[src/rtl/uart_reg_pkg.sv]
// Shared constants and state encodings for the UART register bridge.
package uart_reg_pkg;

    localparam int DATA_W = 8;

    localparam logic [DATA_W-1:0] CMD_READ  = 8'h01;
    localparam logic [DATA_W-1:0] CMD_WRITE = 8'h02;
    localparam logic [DATA_W-1:0] CMD_BURST = 8'h03;
    localparam logic [DATA_W-1:0] ACK       = 8'hAC;
    localparam logic [DATA_W-1:0] NAK       = 8'hEE;

    typedef enum logic [2:0] {
        ST_IDLE,
        ST_GET_ADDR,
        ST_GET_ARG,
        ST_BUS_WR,
        ST_BUS_RD,
        ST_BUS_WAIT,
        ST_TX_SEND,
        ST_TX_WAIT
    } state_t;

    typedef enum logic [1:0] {
        RX_IDLE,
        RX_START,
        RX_DATA,
        RX_STOP
    } rx_state_t;

endpackage

[src/rtl/uart_serdes.sv]
// 8N1 UART receiver (2-FF synchroniser, mid-bit sampling) and transmitter
// sharing one bit-period setting.
module uart_serdes
    import uart_reg_pkg::*;
#(
    parameter int CLKS_PER_BIT = 87
) (
    input  logic              clk,
    input  logic              rst,
    input  logic              rxd,
    output logic [DATA_W-1:0] rx_data,
    output logic              rx_valid,
    output logic              rx_ferr,
    input  logic [DATA_W-1:0] tx_data,
    input  logic              tx_start,
    output logic              tx_busy,
    output logic              txd
);

    localparam int CW = $clog2(CLKS_PER_BIT);
    localparam logic [CW-1:0] HALF = CW'(CLKS_PER_BIT / 2 - 1);
    localparam logic [CW-1:0] FULL = CW'(CLKS_PER_BIT - 1);

    rx_state_t         rx_st, rx_st_nx;
    logic              rx_meta, rx_sync, rx_prev;
    logic [CW-1:0]     rx_cnt;
    logic [2:0]        rx_bit;
    logic [DATA_W-1:0] rx_shift;
    logic              rx_tick;

    logic [CW-1:0]     tx_cnt;
    logic [3:0]        tx_bit;
    logic [DATA_W:0]   tx_frame;

    assign rx_tick = (rx_cnt == FULL);
    assign rx_data = rx_shift;

    // Start is a falling edge, so a low line left by a framing error is not re-read as a start.
    always_comb begin
        rx_st_nx = rx_st;
        unique case (rx_st)
            RX_IDLE:  if (rx_prev && !rx_sync) rx_st_nx = RX_START;
            RX_START: if (rx_cnt == HALF) rx_st_nx = rx_sync ? RX_IDLE : RX_DATA;
            RX_DATA:  if (rx_tick && rx_bit == 3'd7) rx_st_nx = RX_STOP;
            RX_STOP:  if (rx_tick) rx_st_nx = RX_IDLE;
            default:  rx_st_nx = RX_IDLE;
        endcase
    end

    always_ff @(posedge clk) begin
        if (rst) begin
            rx_meta  <= 1'b1;
            rx_sync  <= 1'b1;
            rx_prev  <= 1'b1;
            rx_st    <= RX_IDLE;
            rx_cnt   <= '0;
            rx_bit   <= '0;
            rx_valid <= 1'b0;
            rx_ferr  <= 1'b0;
        end else begin
            rx_meta  <= rxd;
            rx_sync  <= rx_meta;
            rx_prev  <= rx_sync;
            rx_st    <= rx_st_nx;
            rx_valid <= 1'b0;
            rx_ferr  <= 1'b0;
            if (rx_st == RX_IDLE || rx_st_nx != rx_st || (rx_st == RX_DATA && rx_tick))
                rx_cnt <= '0;
            else
                rx_cnt <= rx_cnt + CW'(1);
            if (rx_st == RX_IDLE)
                rx_bit <= '0;
            else if (rx_st == RX_DATA && rx_tick)
                rx_bit <= rx_bit + 3'd1;
            if (rx_st == RX_STOP && rx_tick) begin
                rx_valid <= rx_sync;
                rx_ferr  <= !rx_sync;
            end
        end
    end

    always_ff @(posedge clk) begin
        if (rx_st == RX_DATA && rx_tick)
            rx_shift <= {rx_sync, rx_shift[DATA_W-1:1]};
    end

    // tx_bit: 0 = start bit, 1..8 = data bits, 9 = stop bit
    always_ff @(posedge clk) begin
        if (rst) begin
            tx_busy <= 1'b0;
            txd     <= 1'b1;
            tx_cnt  <= '0;
            tx_bit  <= '0;
        end else if (!tx_busy) begin
            if (tx_start) begin
                tx_busy <= 1'b1;
                txd     <= 1'b0;
                tx_cnt  <= '0;
                tx_bit  <= '0;
            end
        end else if (tx_cnt == FULL) begin
            tx_cnt <= '0;
            if (tx_bit == 4'd9) begin
                tx_busy <= 1'b0;
                txd     <= 1'b1;
            end else begin
                tx_bit <= tx_bit + 4'd1;
                txd    <= tx_frame[tx_bit];
            end
        end else begin
            tx_cnt <= tx_cnt + CW'(1);
        end
    end

    always_ff @(posedge clk) begin
        if (!tx_busy && tx_start)
            tx_frame <= {1'b1, tx_data};
    end

endmodule

[src/rtl/uart_reg_bridge.sv]
// UART command responder: parses READ/WRITE/BURST frames, drives the 8-bit
// register bus and returns read data or ack/nak bytes on TXD.
module uart_reg_bridge
    import uart_reg_pkg::*;
#(
    parameter int CLKS_PER_BIT = 87,
    parameter int TIMEOUT_BITS = 32
) (
    input  logic              xipMCLK,
    input  logic              xipRESET,
    input  logic              ipRXD,
    output logic              opTXD,
    output logic [DATA_W-1:0] opREG_ADDR,
    output logic [DATA_W-1:0] opREG_WDATA,
    output logic              opREG_WE,
    output logic              opREG_RE,
    input  logic [DATA_W-1:0] ipREG_RDATA,
    output logic              opBUSY,
    output logic              opERR
);

    localparam int TMO_MAX = TIMEOUT_BITS * CLKS_PER_BIT;
    localparam int TMO_W   = $clog2(TMO_MAX + 1);

    state_t            state, state_nx;
    logic [DATA_W-1:0] rx_data, tx_byte, cmd, frm_addr;
    logic              rx_valid, rx_ferr, tx_start, tx_busy;
    logic [8:0]        count;
    logic [TMO_W-1:0]  tmo_cnt;
    logic              in_get, tmo_hit, bad_cmd, err_nx;

    uart_serdes #(.CLKS_PER_BIT(CLKS_PER_BIT)) u_serdes (
        .clk      (xipMCLK),
        .rst      (xipRESET),
        .rxd      (ipRXD),
        .rx_data  (rx_data),
        .rx_valid (rx_valid),
        .rx_ferr  (rx_ferr),
        .tx_data  (tx_byte),
        .tx_start (tx_start),
        .tx_busy  (tx_busy),
        .txd      (opTXD)
    );

    assign in_get  = (state == ST_GET_ADDR) || (state == ST_GET_ARG);
    assign tmo_hit = (tmo_cnt == TMO_W'(TMO_MAX - 1));
    assign opBUSY  = (state != ST_IDLE);

    always_comb begin
        state_nx = state;
        tx_start = 1'b0;
        bad_cmd  = 1'b0;
        unique case (state)
            ST_IDLE: begin
                if (rx_valid) begin
                    if (rx_data == CMD_READ || rx_data == CMD_WRITE || rx_data == CMD_BURST) begin
                        state_nx = ST_GET_ADDR;
                    end else begin
                        state_nx = ST_TX_SEND;
                        bad_cmd  = 1'b1;
                    end
                end
            end
            ST_GET_ADDR: begin
                if (rx_valid)     state_nx = (cmd == CMD_READ) ? ST_BUS_RD : ST_GET_ARG;
                else if (tmo_hit) state_nx = ST_IDLE;
            end
            ST_GET_ARG: begin
                if (rx_valid)     state_nx = (cmd == CMD_WRITE) ? ST_BUS_WR : ST_BUS_RD;
                else if (tmo_hit) state_nx = ST_IDLE;
            end
            ST_BUS_WR:   state_nx = ST_TX_SEND;
            ST_BUS_RD:   state_nx = ST_BUS_WAIT;
            ST_BUS_WAIT: state_nx = ST_TX_SEND;
            ST_TX_SEND: begin
                tx_start = 1'b1;
                state_nx = ST_TX_WAIT;
            end
            ST_TX_WAIT: begin
                if (!tx_busy)
                    state_nx = (cmd == CMD_BURST && count > 9'd1) ? ST_BUS_RD : ST_IDLE;
            end
            default: state_nx = ST_IDLE;
        endcase
    end

    assign err_nx = rx_ferr || bad_cmd || (rx_valid && state != ST_IDLE && !in_get)
                 || (in_get && !rx_valid && tmo_hit);

    // Control: state, strobes, bus address/data (reset to zero), timeout, error pulse
    always_ff @(posedge xipMCLK) begin
        if (xipRESET) begin
            state       <= ST_IDLE;
            opREG_WE    <= 1'b0;
            opREG_RE    <= 1'b0;
            opREG_ADDR  <= '0;
            opREG_WDATA <= '0;
            opERR       <= 1'b0;
            tmo_cnt     <= '0;
        end else begin
            state    <= state_nx;
            opREG_WE <= (state_nx == ST_BUS_WR);
            opREG_RE <= (state_nx == ST_BUS_RD);
            opERR    <= err_nx;
            tmo_cnt  <= (in_get && !rx_valid && !tmo_hit) ? tmo_cnt + TMO_W'(1) : '0;
            if (state_nx == ST_BUS_WR) begin
                opREG_ADDR  <= frm_addr;
                opREG_WDATA <= rx_data;
            end else if (state_nx == ST_BUS_RD) begin
                if (state == ST_GET_ADDR)     opREG_ADDR <= rx_data;
                else if (state == ST_GET_ARG) opREG_ADDR <= frm_addr;
                else                          opREG_ADDR <= opREG_ADDR + 8'd1;
            end
        end
    end

    // Frame datapath: command, address, burst count, reply byte
    always_ff @(posedge xipMCLK) begin
        if (state == ST_IDLE && rx_valid) begin
            cmd     <= rx_data;
            tx_byte <= NAK;
        end
        if (state == ST_GET_ADDR && rx_valid)
            frm_addr <= rx_data;
        if (state == ST_GET_ARG && rx_valid)
            count <= (rx_data == 8'd0) ? 9'd256 : {1'b0, rx_data};
        if (state == ST_TX_WAIT && !tx_busy && count > 9'd1)
            count <= count - 9'd1;
        if (state == ST_BUS_WR)
            tx_byte <= ACK;
        if (state == ST_BUS_WAIT)
            tx_byte <= ipREG_RDATA;
    end

endmodule
[config.mk]
export PLATFORM = ihp-sg13g2
export DESIGN_NAME = uart_reg_bridge
export DESIGN_NICKNAME = d
export VERILOG_FILES = /design/src/rtl/uart_reg_pkg.sv /design/src/rtl/uart_serdes.sv /design/src/rtl/uart_reg_bridge.sv
export SDC_FILE = /design/constraint.sdc
export NUM_CORES = 1
export LEC_CHECK = 0
export ABC_CLOCK_PERIOD_IN_PS = 2100
export BUFFER_PORTS_ARGS = -buffer_cell sg13g2_buf_2
export CELL_PAD_IN_SITES_DETAIL_PLACEMENT = 0
export CELL_PAD_IN_SITES_GLOBAL_PLACEMENT = 1
export CORE_MARGIN = 24
export CORE_UTILIZATION = 40
export CTS_CLUSTER_DIAMETER = 50
export DETAILED_ROUTE_END_ITERATION = 16
export GPL_TIMING_DRIVEN = 0
export HOLD_SLACK_MARGIN = 0.15
export MAX_ROUTING_LAYER = Metal4
export PLACE_DENSITY = 0.67
export SYNTH_ARGS = -nofsm -noshare
export SYNTH_HDL_FRONTEND = slang
export SYNTH_SLANG_ARGS = --single-unit
[constraint.sdc]
create_clock -name xipMCLK -period 2.1 [get_ports xipMCLK]
set_clock_uncertainty 0.2 [all_clocks]
set_input_delay 0.42 -clock xipMCLK [delete_from_list [all_inputs] [get_ports xipMCLK]]
set_output_delay 0.42 -clock xipMCLK [all_outputs]
set_load 0.02 [all_outputs]
==> key figures, run 1 <==
Yosys
  • Largest area contributor in the netlist: dfrbpq_1
  • Most common cell in the netlist: dfrbpq_1
  • Syn avg cell area: 17.2 um2
  • Gate Count Post-Synth: 620
  • Share of the synthesized area in the top cell type: 0.520
  • Syn Std Cell Area: between 10000 and 15000 um2
  • Synth Flop Type: dfrbpq_1
  • Netlist cell types: 38
  • Commonest cells in the netlist: dfrbpq_1 (113), nand2_1 (74), nor2_1 (64)
  • Syn. warnings: 1
  • Yosys reg bits: 113
  • Register area share after synthesis: 0.520
  • Synth top area cells: dfrbpq_1 (52%), nand2_1 (5.0%), nor2_1 (4.4%)

Layout
  • Share of post-route cells with drive strength above 1: 0.118
  • Layout Nets: 920
  • ANT cells: 0
  • Register bank with the most flops: tmo_cnt
  • Max reg flops: 12
  • Layout Cells excl Fill: 922
  • Layout area overhead: 37.9%
  • Finished Cell Area: around 15000 um2
  • Largest regs: tmo_cnt (12), count (9)

Hold path
  • Worst hold path type: register to register
  • Launch point of the worst hold path: tmo_cnt[2]

Setup path
  • Reg2reg setup slack: between 0.1 and 0.15 ns
  • RR Startpoint: state[1]
  • Critical Path AT: ~2.0 ns
  • Kind of cell adding the most delay to the critical path: simple AND/OR/NAND/NOR gates
  • Crit-path max cell delay: 0.18 ns
  • Worst-path fanout max: 8
  • WP buf/inv: 5
  • WP data required: 2.13 ns
  • Worst Setup End Kind: register
  • CP startpoint: state[1]
  • Startpoint types: register
  • Critical-path top delay cell: dfrbpq_1
  • WS Path Type: register to register
  • CP Cell Sequence: buf_8, buf_1, and3_1, buf_4, buf_1, nand2_1, and3_1, nand3_1, buf_4, nand2_2, a221oi_1

STA
  • Pins Over Slew Limit: 0
  • Final setup margin: around 0.11 ns
  • Slew headroom: 0.851
  • Max Fclk: between 0.5 and 0.6 GHz
  • Slew @ Worst Pin: 0.373 ns
  • Final Cycle Share: 0.946
  • Hold Fails Final Rpt: 0
  • RSZ-0062 raised after global routing: no
  • WHS: ~0.14 ns
  • Max-fanout violation count: 1
  • Final setup TNS: 0 ns
  • Final setup fails: 0
  • Fin crit period: 1.99 ns

Floorplanning
  • FP Rows: 42
  • # Taps: 0
  • Core ar.: between 20000 and 30000 um2
  • Initial Util: 0.412
  • Die Ht: 211 um
  • Die footprint: between 40000 and 50000 um2
  • Die extent in x: 211 um
  • I/O pins: 32

CTS
  • Clock transition at path regs: 0.02 ns
  • CTS tree: done
  • Root Buffer: buf_8
  • CTS sink cnt: 113
  • CTS max path bufs: 3
  • Worst-Skew Late Latency: between 0.3 and 0.4 ns
  • H-tree Lvls: 5
  • Num CTS Buffers: between 40 and 50

Route
  • Wire length per cell: roughly 23 um
  • DR DRC count: 0
  • Final wirelength: ~21 mm
  • Pre-antenna DRT Iters: 4
  • Vias per inst: around 5.5
  • Metal2 Routed Length: about 11 mm
  • Metal4 WL post-DR: around 470 um
  • Post-route ant nets: 0
  • Metal3 WL: around 9.6 mm
  • Vias post-DR: 5109
  • DRT iter0 DRCs: 190

Global routing
  • Initial antenna violation count: 0
  • GRT Overall Usage: 0.0918
  • First-pass GRT wire length: 34.3 mm
  • Number of global-route vias before repair: about 5300
  • Pin count of the biggest net entering global routing: 17
  • Remaining global-route overflow: 0

Placement
  • Worst slack, placed: -0.0668 ns
  • DP Cell Count: between 700 and 800
  • Routability Congestion: approximately 0.61
  • Port bufs: 30
  • DP HPWL: approximately 15 mm
  • Post-placement cell area: 11900 um2

Run status
  • Failing checks: max-fanout violations
  • Status: complete, but fails checks

Power and ir drop
  • P_leak: 802 nW
  • Sequential Power Share: 0.471
  • Pwr dens: 427 nW/um2
  • Switching share of total power: 0.156
  • Clock power share: 0.503
  • VDD IR max: approximately 9100 uV
  • Sw Pwr: 976 uW
  • Int Power: between 5 and 6 mW
  • Comb pwr share: 0.026

Job
  • Maxcap violations: 0
-- logic make-up after synthesis --
family | count (synthesis) | synth area share
simple gates | 261 | 0.212
mux | 29 | 0.0536
xor+xnor | 31 | 0.0423
other cells | 1 | 0.000682
compound gates | 124 | 0.116
buf+inv | 61 | 0.0554
flops | 113 | 0.520
-- final timing paths --
kind / cells after the start / to
setup / recovery: 11 / opREG_ADDR[1]
hold / removal: 2 / tmo_cnt[2]
setup reg to reg: 11 / opREG_ADDR[1]
hold reg to reg: 2 / tmo_cnt[2]
-- cell usage in the layout (no fill, tap or decap), types with 5 or more instances in the layout --
cell           instances
nand2b_1              12
buf_8                 40
dfrbpq_1             113
nor4_1                 8
inv_1                 36
buf_16                17
xnor2_1               16
and2_1                11
a21oi_1               47
dlygate4sd3_1         70
nand2_1               71
o21ai_1               48
nor2_1                63
a22oi_1               13
xor2_1                15
a221oi_1              13
and3_1                 5
nor3_1                11
buf_1                 51
tiehi                113
mux2_1                25
nand4_1               11
nand3_1               25
buf_2                 33
or2_1                  9
nor2b_1               12
-- layout make-up --
type,count,area [um2]
Multi-Input combinational cell,445,4530
Tie cell,113,820
Fill cell,1411,11200
Inverter,21,114
Sequential cell,113,5540
Timing Repair Buffer,126,1610
Clock inverter,15,81.6
Buffer,40,475
Clock buffer,49,1500
-- routing by layer --
| layer | global-route usage | vias to the layer above | part of all wire |
|---|---|---|---|
| Metal1 | - | 2729 | - |
| Metal2 | 0.161 | 2293 | 0.53 |
| Metal3 | 0.109 | 87 | 0.45 |
| Metal4 | 0 | 0 | 0.022 |
| Metal5 | - | - | 0 |
-- worst register-to-register path: stages, from the launching register on --
cell and delay [ns]:
dfrbpq_1 0.18, buf_8 0.07, buf_1 0.16, and3_1 0.17
buf_4 0.10, buf_1 0.18, nand2_1 0.17, and3_1 0.14
nand3_1 0.06, buf_4 0.12, nand2_2 0.12, a221oi_1 0.18
-- per-stage QoR --
| stage | power, mW | utilization |
|---|---|---|
| after global placement | 3.08 | 0.454 |
| after detailed placement | 3.09 | 0.460 |
| after global routing | 6.46 | 0.568 |
| after floorplan | 3.05 | - |
| after CTS | 6.31 | 0.566 |
| final | 6.27 | 0.568 |
-- power groups by stage --
stage | logic (mW) | clock network [mW] | registers [mW]
after floorplan | 0.0764 | 0 | 2.97
after CTS | 0.157 | 3.20 | 2.95
final | 0.161 | 3.15 | 2.95
after detailed placement | 0.109 | 0 | 2.98
after global routing | 0.180 | 3.33 | 2.95
after global placement | 0.104 | 0 | 2.98
-- what timing repair did --
item	4_1_cts	5_1_grt
endpoints found under the setup margin	8	25
hold endpoints to repair	59	0
gates resized for setup	1	6
hold buffers	70	0
pin swaps	0	1
setup buffers	0	2
Power figures use the tool's default switching activity.
==> run 2, diff against run 1 <==
--- a/config.mk
+++ b/config.mk
@@ -5,7 +5,7 @@
 export SDC_FILE = /design/constraint.sdc
 export NUM_CORES = 1
 export LEC_CHECK = 0
-export ABC_CLOCK_PERIOD_IN_PS = 2100
+export ABC_CLOCK_PERIOD_IN_PS = 1900
 export BUFFER_PORTS_ARGS = -buffer_cell sg13g2_buf_2
 export CELL_PAD_IN_SITES_DETAIL_PLACEMENT = 0
 export CELL_PAD_IN_SITES_GLOBAL_PLACEMENT = 1
==> constraint.sdc (replaced) <==
create_clock -name xipMCLK -period 1.9 [get_ports xipMCLK]
set_clock_uncertainty 0.2 [all_clocks]
set_input_delay 0.38 -clock xipMCLK [delete_from_list [all_inputs] [get_ports xipMCLK]]
set_output_delay 0.38 -clock xipMCLK [all_outputs]
set_load 0.02 [all_outputs]
==> key figures, run 2 (synthesis results as in run 1) <==
Route
  • Vias post-DR: 5155 (+0.90%)
  • Wire length per cell: 23.1 um (-0.72%)
  • DRT iter0 DRCs: 218 (+15%)
  • Pre-antenna DRT Iters: 4 (unchanged)
  • Vias per inst: 5.46 (-1.5%)
  • Post-route ant nets: 0 (unchanged)
  • Final wirelength: 21.8 mm (+1.7%)
  • DR DRC count: 0 (unchanged)

Layout
  • Register bank with the most flops: tmo_cnt
  • Area occupied by multi-input gates: 4560 um2 (+0.72%)
  • Fin util: 0.578 (+0.0104)
  • Most frequent cells in the layout: tiehi (113), dfrbpq_1 (111), dlygate4sd3_1 (74), nand2_1 (70), nor2_1 (63)
  • Share of post-route cells with drive strength above 1: 0.137 (+0.0184)
  • Fillcell total: 1402 (-0.64%)
  • Layout Nets: 942 (+2.4%)
  • Most common cell after layout, fill and taps aside: tiehi
  • ANT cells: 0 (unchanged)
  • Register area: 5540 um2 (about the same)
  • Max reg flops: 12 (unchanged)
  • Largest regs: tmo_cnt (12), count (9)
  • Layout area overhead: 40.4%

STA
  • Max Fclk: 0.525 GHz (+4.2%)
  • Hold Fails Final Rpt: 0 (unchanged)
  • Final setup TNS: -0.00570 ns (-0.00570 ns)
  • Max-fanout violation count: 1 (unchanged)
  • Final setup fails: 1 (+1)
  • RSZ-0062 raised after global routing: yes
  • Slew headroom: 0.854 (+0.00319)
  • Slew @ Worst Pin: 0.365 ns (-0.00801 ns)
  • Final setup margin: -0.00570 ns (-0.120 ns)
  • Fin crit period: 1.91 ns (-0.0804 ns)
  • Final Cycle Share: 1.00 (+0.0573)
  • Pins Over Slew Limit: 0 (unchanged)

Setup path
  • RR Startpoint: u_serdes.rx_data[2]
  • Top cell by count, worst path: or4_1
  • Worst-path fanout max: 6 (-2)
  • Capturing point of the worst reg2reg path: opREG_ADDR[1]
  • R2R cell count: 9 (-2)
  • Critical-path top delay cell: or4_1
  • Crit-path max cell delay: 0.24 ns (+0.06 ns)
  • Worst Setup End Kind: register
  • Startpoint types: register
  • WS Path Type: register to register
  • CP Cell Sequence: buf_16, or4_1, or4_1, a22oi_1, and3_1, nand3_1, buf_4, buf_1, a221oi_1
  • Critical Path AT: 1.93 ns (-0.08 ns)
  • WP data required: 1.92 ns (-0.21 ns)
  • CP startpoint: u_serdes.rx_data[2]
  • Reg2reg setup slack: -0.006 ns (-0.12 ns)

Global routing
  • GRT Metal4 Usage: 0 (unchanged)
  • Remaining global-route overflow: 0 (unchanged)
  • Initial antenna violation count: 0 (unchanged)
  • First-pass GRT wire length: 34.7 mm (+1.3%)
  • GRT Metal3 Usage: 0.111 (+0.00130)
  • Number of global-route vias before repair: 5373 (+1.0%)
  • Most Crowded Layer GR: Metal2
  • Pin count of the biggest net entering global routing: 17 (unchanged)
  • GRT Overall Usage: 0.0929 (+0.00111)
  • Grt Metal2 use: 0.163 (+0.00196)

Power and ir drop
  • Sw Pwr: 1.09 mW (+11%)
  • Sequential Power Share: 0.470 (about the same)
  • Pwr dens: 465 nW/um2 (+8.7%)
  • Int Power: 5.85 mW (+11%)
  • Switching share of total power: 0.156 (+0.000806)
  • P_leak: 788 nW (-1.7%)
  • Comb pwr share: 0.027 (about the same)
  • PnR Total Power: 6.94 mW (+11%)
  • Clock power share: 0.503 (about the same)
  • VDD IR max: 22600 uV (+150%)

Floorplanning
  • Die extent in x: 211 um (unchanged)
  • Initial Util: 0.412 (unchanged)
  • Die Ht: 211 um (unchanged)
  • # Taps: 0 (unchanged)
  • FP Rows: 42 (unchanged)
  • Die footprint: 44500 um2 (unchanged)
  • I/O pins: 32 (unchanged)
  • Core ar.: 25800 um2 (unchanged)

Placement
  • DP HPWL: 15.3 mm (unchanged)
  • Worst slack, placed: -0.267 ns (-0.200 ns)
  • Routability Congestion: 0.613 (unchanged)
  • Port bufs: 30 (unchanged)

Run status
  • Failing checks: max-fanout violations, negative setup slack
  • Status: complete, but fails checks

CTS
  • CTS tree: done
  • Worst-Skew Late Latency: 0.37 ns (about the same)
  • CTS max path bufs: 3 (unchanged)
  • H-tree Lvls: 5 (unchanged)
  • Root Buffer: buf_8
  • CTS sink cnt: 113 (unchanged)
  • Num CTS Buffers: 49 (unchanged)
  • Clock transition at path regs: 0.02 ns (about the same)

Hold path
  • Worst Hold Path Cells: 2 (unchanged)
  • Worst Hold Endpoint: tmo_cnt[2]
  • Worst hold path type: register to register
  • Launch point of the worst hold path: tmo_cnt[2]

Job
  • Maxcap violations: 0 (unchanged)
-- run 2: cell types whose count changed in the layout (fill, tap and decap cells not counted), sizes merged --
cell / change
buf: +18
dlygate4sd3: +4
-- run 2: power by group through the flow --
| stage | Sequential, mW | Clock [mW] | Combinational [mW] |
|---|---|---|---|
| CTS | 3.26 | 3.53 | 0.179 |
| floorplan | 3.29 | 0 | 0.0845 |
| detailed placement | 3.29 | 0 | 0.121 |
| global route | 3.27 | 3.68 | 0.205 |
| global placement | 3.29 | 0 | 0.115 |
| finish | 3.26 | 3.49 | 0.185 |
-- run 2: worst max-delay path by stage --
stage | to | slack, ns | cells after the start
after CTS | tmo_cnt[9] | -0.009 | 10
after detailed placement | opREG_ADDR[6] | -0.27 | 10
after global placement | opREG_ADDR[6] | -0.01 | 8
after floorplan | opREG_ADDR[4] | 0.22 | 9
final | opREG_ADDR[1] | -0.006 | 9
after global routing | opREG_ADDR[0] | -0.09 | 10
-- run 2: final cells by class --
type | instances | area share
Sequential cell | 113 | 0.371
Multi-Input combinational cell | 445 | 0.305
Timing Repair Buffer | 148 | 0.123
Clock buffer | 49 | 0.101
Tie cell | 113 | 0.0549
Buffer | 40 | 0.0318
Inverter | 21 | 0.00802
Clock inverter | 15 | 0.00547
-- run 2: stage by stage --
step | instances | hold WS, ns | instance area (um2)
after floorplan | 732 | 0.0626 | 11400
after global placement | 762 | 0.0719 | 11700
after detailed placement | 786 | 0.0843 | 11900
after CTS | 930 | 0.150 | 14800
after global routing | 944 | 0.172 | 14900
final | 944 | 0.141 | 14900
-- run 2: timing repair --
item	CTS	global route
resized for setup	14	11
endpoints found under the setup margin	38	34
endpoints found under the hold margin	62	0
pin swaps	7	12
hold buffers	74	0
setup buffers	6	15
-- run 2: worst max-delay path, delay by kind of cell, from the launching register on --
family / cells / cell delay [ns]
AOI/OAI and AO/OA: 2 / 0.33
buffers and inverters: 3 / 0.27
DFF: 1 / 0.19
and+or+nand+nor: 4 / 0.76
-- run 2: per-layer routing --
metal	vias up	wire, um
Metal4	0	443
Metal2	2309	11600
Metal1	2770	-
Metal3	76	9700
Metal5	-	0
==> run 3, diff against run 2 <==
--- a/config.mk
+++ b/config.mk
@@ -5,7 +5,7 @@
 export SDC_FILE = /design/constraint.sdc
 export NUM_CORES = 1
 export LEC_CHECK = 0
-export ABC_CLOCK_PERIOD_IN_PS = 1900
+export ABC_CLOCK_PERIOD_IN_PS = 1600
 export BUFFER_PORTS_ARGS = -buffer_cell sg13g2_buf_2
 export CELL_PAD_IN_SITES_DETAIL_PLACEMENT = 0
 export CELL_PAD_IN_SITES_GLOBAL_PLACEMENT = 1
@@ -16,7 +16,7 @@
 export GPL_TIMING_DRIVEN = 0
 export HOLD_SLACK_MARGIN = 0.15
 export MAX_ROUTING_LAYER = Metal4
-export PLACE_DENSITY = 0.67
+export PLACE_DENSITY = 0.7
 export SYNTH_ARGS = -nofsm -noshare
 export SYNTH_HDL_FRONTEND = slang
 export SYNTH_SLANG_ARGS = --single-unit
==> constraint.sdc (replaced) <==
create_clock -name xipMCLK -period 1.6 [get_ports xipMCLK]
set_clock_uncertainty 0.2 [all_clocks]
set_input_delay 0.32 -clock xipMCLK [delete_from_list [all_inputs] [get_ports xipMCLK]]
set_output_delay 0.32 -clock xipMCLK [all_outputs]
set_load 0.02 [all_outputs]
==> key figures, run 3 (synthesis results as in run 1) <==
Floorplanning
  • Die Ht: 211 um (unchanged)
  • I/O pins: 32 (unchanged)
  • Die footprint: 44500 um2 (unchanged)
  • Core ar.: 25800 um2 (unchanged)
  • FP Rows: 42 (unchanged)
  • Initial Util: 0.412 (unchanged)
  • # Taps: 0 (unchanged)
  • Die extent in x: 211 um (unchanged)

Layout
  • Layout Nets: 962 (+2.1%)
  • Fillcell total: 1372 (-2.1%)
  • Fin util: 0.594 (+0.0157)
  • Max reg flops: 12 (unchanged)
  • Largest regs: tmo_cnt (12), count (9)
  • Layout area overhead: 44.2%
  • ANT cells: 0 (unchanged)
  • Layout Cells excl Fill: 964 (+2.1%)
  • Register bank with the most flops: tmo_cnt
  • Most frequent cells in the layout: tiehi (113), dfrbpq_1 (106), dlygate4sd3_1 (74), buf_1 (69), nand2_1 (68)
  • Most common cell after layout, fill and taps aside: tiehi
  • Share of post-route cells with drive strength above 1: 0.160 (+0.0231)

STA
  • Hold Fails Final Rpt: 0 (unchanged)
  • Final setup TNS: -1.39 ns (-1.39 ns)
  • Final setup fails: 9 (+8)
  • RSZ-0062 raised after global routing: yes
  • Fin crit period: 1.79 ns (-0.117 ns)
  • Pins Over Slew Limit: 0 (unchanged)
  • Final setup margin: -0.189 ns (-0.183 ns)
  • Slew @ Worst Pin: 0.378 ns (+0.0126 ns)
  • Final Cycle Share: 1.12 (+0.115)
  • Max Fclk: 0.559 GHz (+6.6%)
  • Slew headroom: 0.849 (-0.00502)
  • Max-fanout violation count: 1 (unchanged)

Power and ir drop
  • Switching share of total power: 0.158 (+0.00175)
  • VDD IR max: 6920 uV (-69%)
  • Sw Pwr: 1.31 mW (+20%)
  • Pwr dens: 538 nW/um2 (+16%)
  • P_leak: 772 nW (-2.1%)
  • Int Power: 6.95 mW (+19%)
  • Sequential Power Share: 0.470 (about the same)
  • PnR Total Power: 8.25 mW (+19%)
  • Comb pwr share: 0.026 (about the same)
  • Clock power share: 0.504 (about the same)

Placement
  • Worst slack, placed: -0.553 ns (-0.286 ns)
  • Routability Congestion: 0.605 (-1.2%)
  • DP Cell Count: 786 (unchanged)
  • Port bufs: 30 (unchanged)
  • DP HPWL: 15.2 mm (-1.1%)

Route
  • Final wirelength: 22.9 mm (+5.0%)
  • DR DRC count: 0 (unchanged)
  • DRT iter0 DRCs: 276 (+27%)
  • Vias per inst: 5.52 (+1.0%)
  • Wire length per cell: 23.7 um (+2.8%)
  • Pre-antenna DRT Iters: 4 (unchanged)
  • Vias post-DR: 5319 (+3.2%)
  • Post-route ant nets: 0 (unchanged)

Hold path
  • Worst hold path type: register to register
  • Launch point of the worst hold path: tmo_cnt[0]

Global routing
  • GRT Metal3 Usage: 0.111 (+0.000230)
  • Number of global-route vias before repair: 5493 (+2.2%)
  • First-pass GRT wire length: 35.6 mm (+2.6%)
  • Most Crowded Layer GR: Metal2
  • Grt Metal2 use: 0.170 (+0.00656)
  • Pin count of the biggest net entering global routing: 17 (unchanged)
  • Initial antenna violation count: 0 (unchanged)
  • Remaining global-route overflow: 0 (unchanged)
  • GRT Overall Usage: 0.0957 (+0.00275)
  • GRT Metal4 Usage: 0.00215 (+0.00215)

Setup path
  • Worst-path fanout max: 7 (+1)
  • Critical-path top delay cell: a221oi_1
  • WP data required: 1.66 ns (-0.26 ns)
  • RR Startpoint: cmd[5]
  • WP buf/inv: 2 (-1)
  • Critical Path AT: 1.84 ns (-0.09 ns)
  • Kind of cell adding the most delay to the critical path: simple AND/OR/NAND/NOR gates
  • CP Cell Sequence: nor4_2, buf_2, nand4_1, a221oi_1, and3_1, nand3_1, buf_4, nand2_2, mux2_1
  • Crit-path max cell delay: 0.24 ns (about the same)
  • Worst Setup End Kind: register
  • Startpoint types: register
  • WS Path Type: register to register
  • CP startpoint: cmd[5]

Run status
  • Failing checks: max-fanout violations, negative setup slack
  • Status: complete, but fails checks

CTS
  • Clock transition at path regs: 0.02 ns (about the same)
  • CTS max path bufs: 3 (unchanged)
  • H-tree Lvls: 5 (unchanged)
  • Root Buffer: buf_8
  • CTS tree: done
  • Num CTS Buffers: 49 (unchanged)
  • CTS sink cnt: 113 (unchanged)
  • Worst-Skew Late Latency: 0.38 ns (about the same)

Job
  • Maxcap violations: 0 (unchanged)
[run 3: stage by stage]
stage               hold slack [ns]  instance area, um2
CTS                           0.150               15100
finish                        0.139               15300
global placement             0.0702               11700
floorplan                    0.0626               11500
detailed placement           0.0751               11900
global route                  0.151               15300
[run 3: worst min-delay path: stages (launching register included)]
cell and delay, ns:
dfrbpq_1 0.19, xnor2_1 0.08, nor2_1 0.03
[run 3: what timing repair did]
| action | 4_1_cts | 5_1_grt |
|---|---|---|
| endpoints found under the setup margin | 62 | 40 |
| hold buffers | 74 | 0 |
| pin swaps | 28 | 21 |
| gates resized for setup | 51 | 28 |
| endpoints found under the hold margin | 65 | 0 |
| setup buffers | 27 | 19 |
[run 3: area by class of cell]
| cell class | instances | area [um2] | area share |
|---|---|---|---|
| flip-flops and latches | 113 | 5550 | 0.362 |
| multi-input cells | 445 | 4620 | 0.301 |
| repair buffers | 172 | 2240 | 0.146 |
| clock buffers | 49 | 1500 | 0.0980 |
| tie cells | 113 | 820 | 0.0535 |
| plain buffers | 36 | 412 | 0.0268 |
| inverters | 21 | 123 | 0.00804 |
| clock inverters | 15 | 81.6 | 0.00532 |
[run 3: layer usage]
| layer | vias up | part of all wire | routed length (um) |
|---|---|---|---|
| Metal4 | 0 | 0.028 | 638 |
| Metal3 | 103 | 0.43 | 9870 |
| Metal5 | - | 0 | 0 |
| Metal2 | 2408 | 0.54 | 12300 |
| Metal1 | 2808 | - | - |
[run 3: worst paths after layout]
check	endpoint	slack (ns)	cells past startpoint
min reg2reg	tmo_cnt[1]	0.14	2
max reg2reg	opREG_ADDR[7]	-0.19	9
min	tmo_cnt[1]	0.14	2
max	opREG_ADDR[7]	-0.19	9
[run 3: power groups by stage]
| stage | combinational (mW) | sequential [mW] | clock [mW] |
|---|---|---|---|
| after floorplan | 0.100 | 3.90 | 0 |
| after global placement | 0.137 | 3.91 | 0 |
| after detailed placement | 0.143 | 3.91 | 0 |
| after CTS | 0.205 | 3.88 | 4.20 |
| after global routing | 0.238 | 3.88 | 4.39 |
| final | 0.213 | 3.88 | 4.16 |
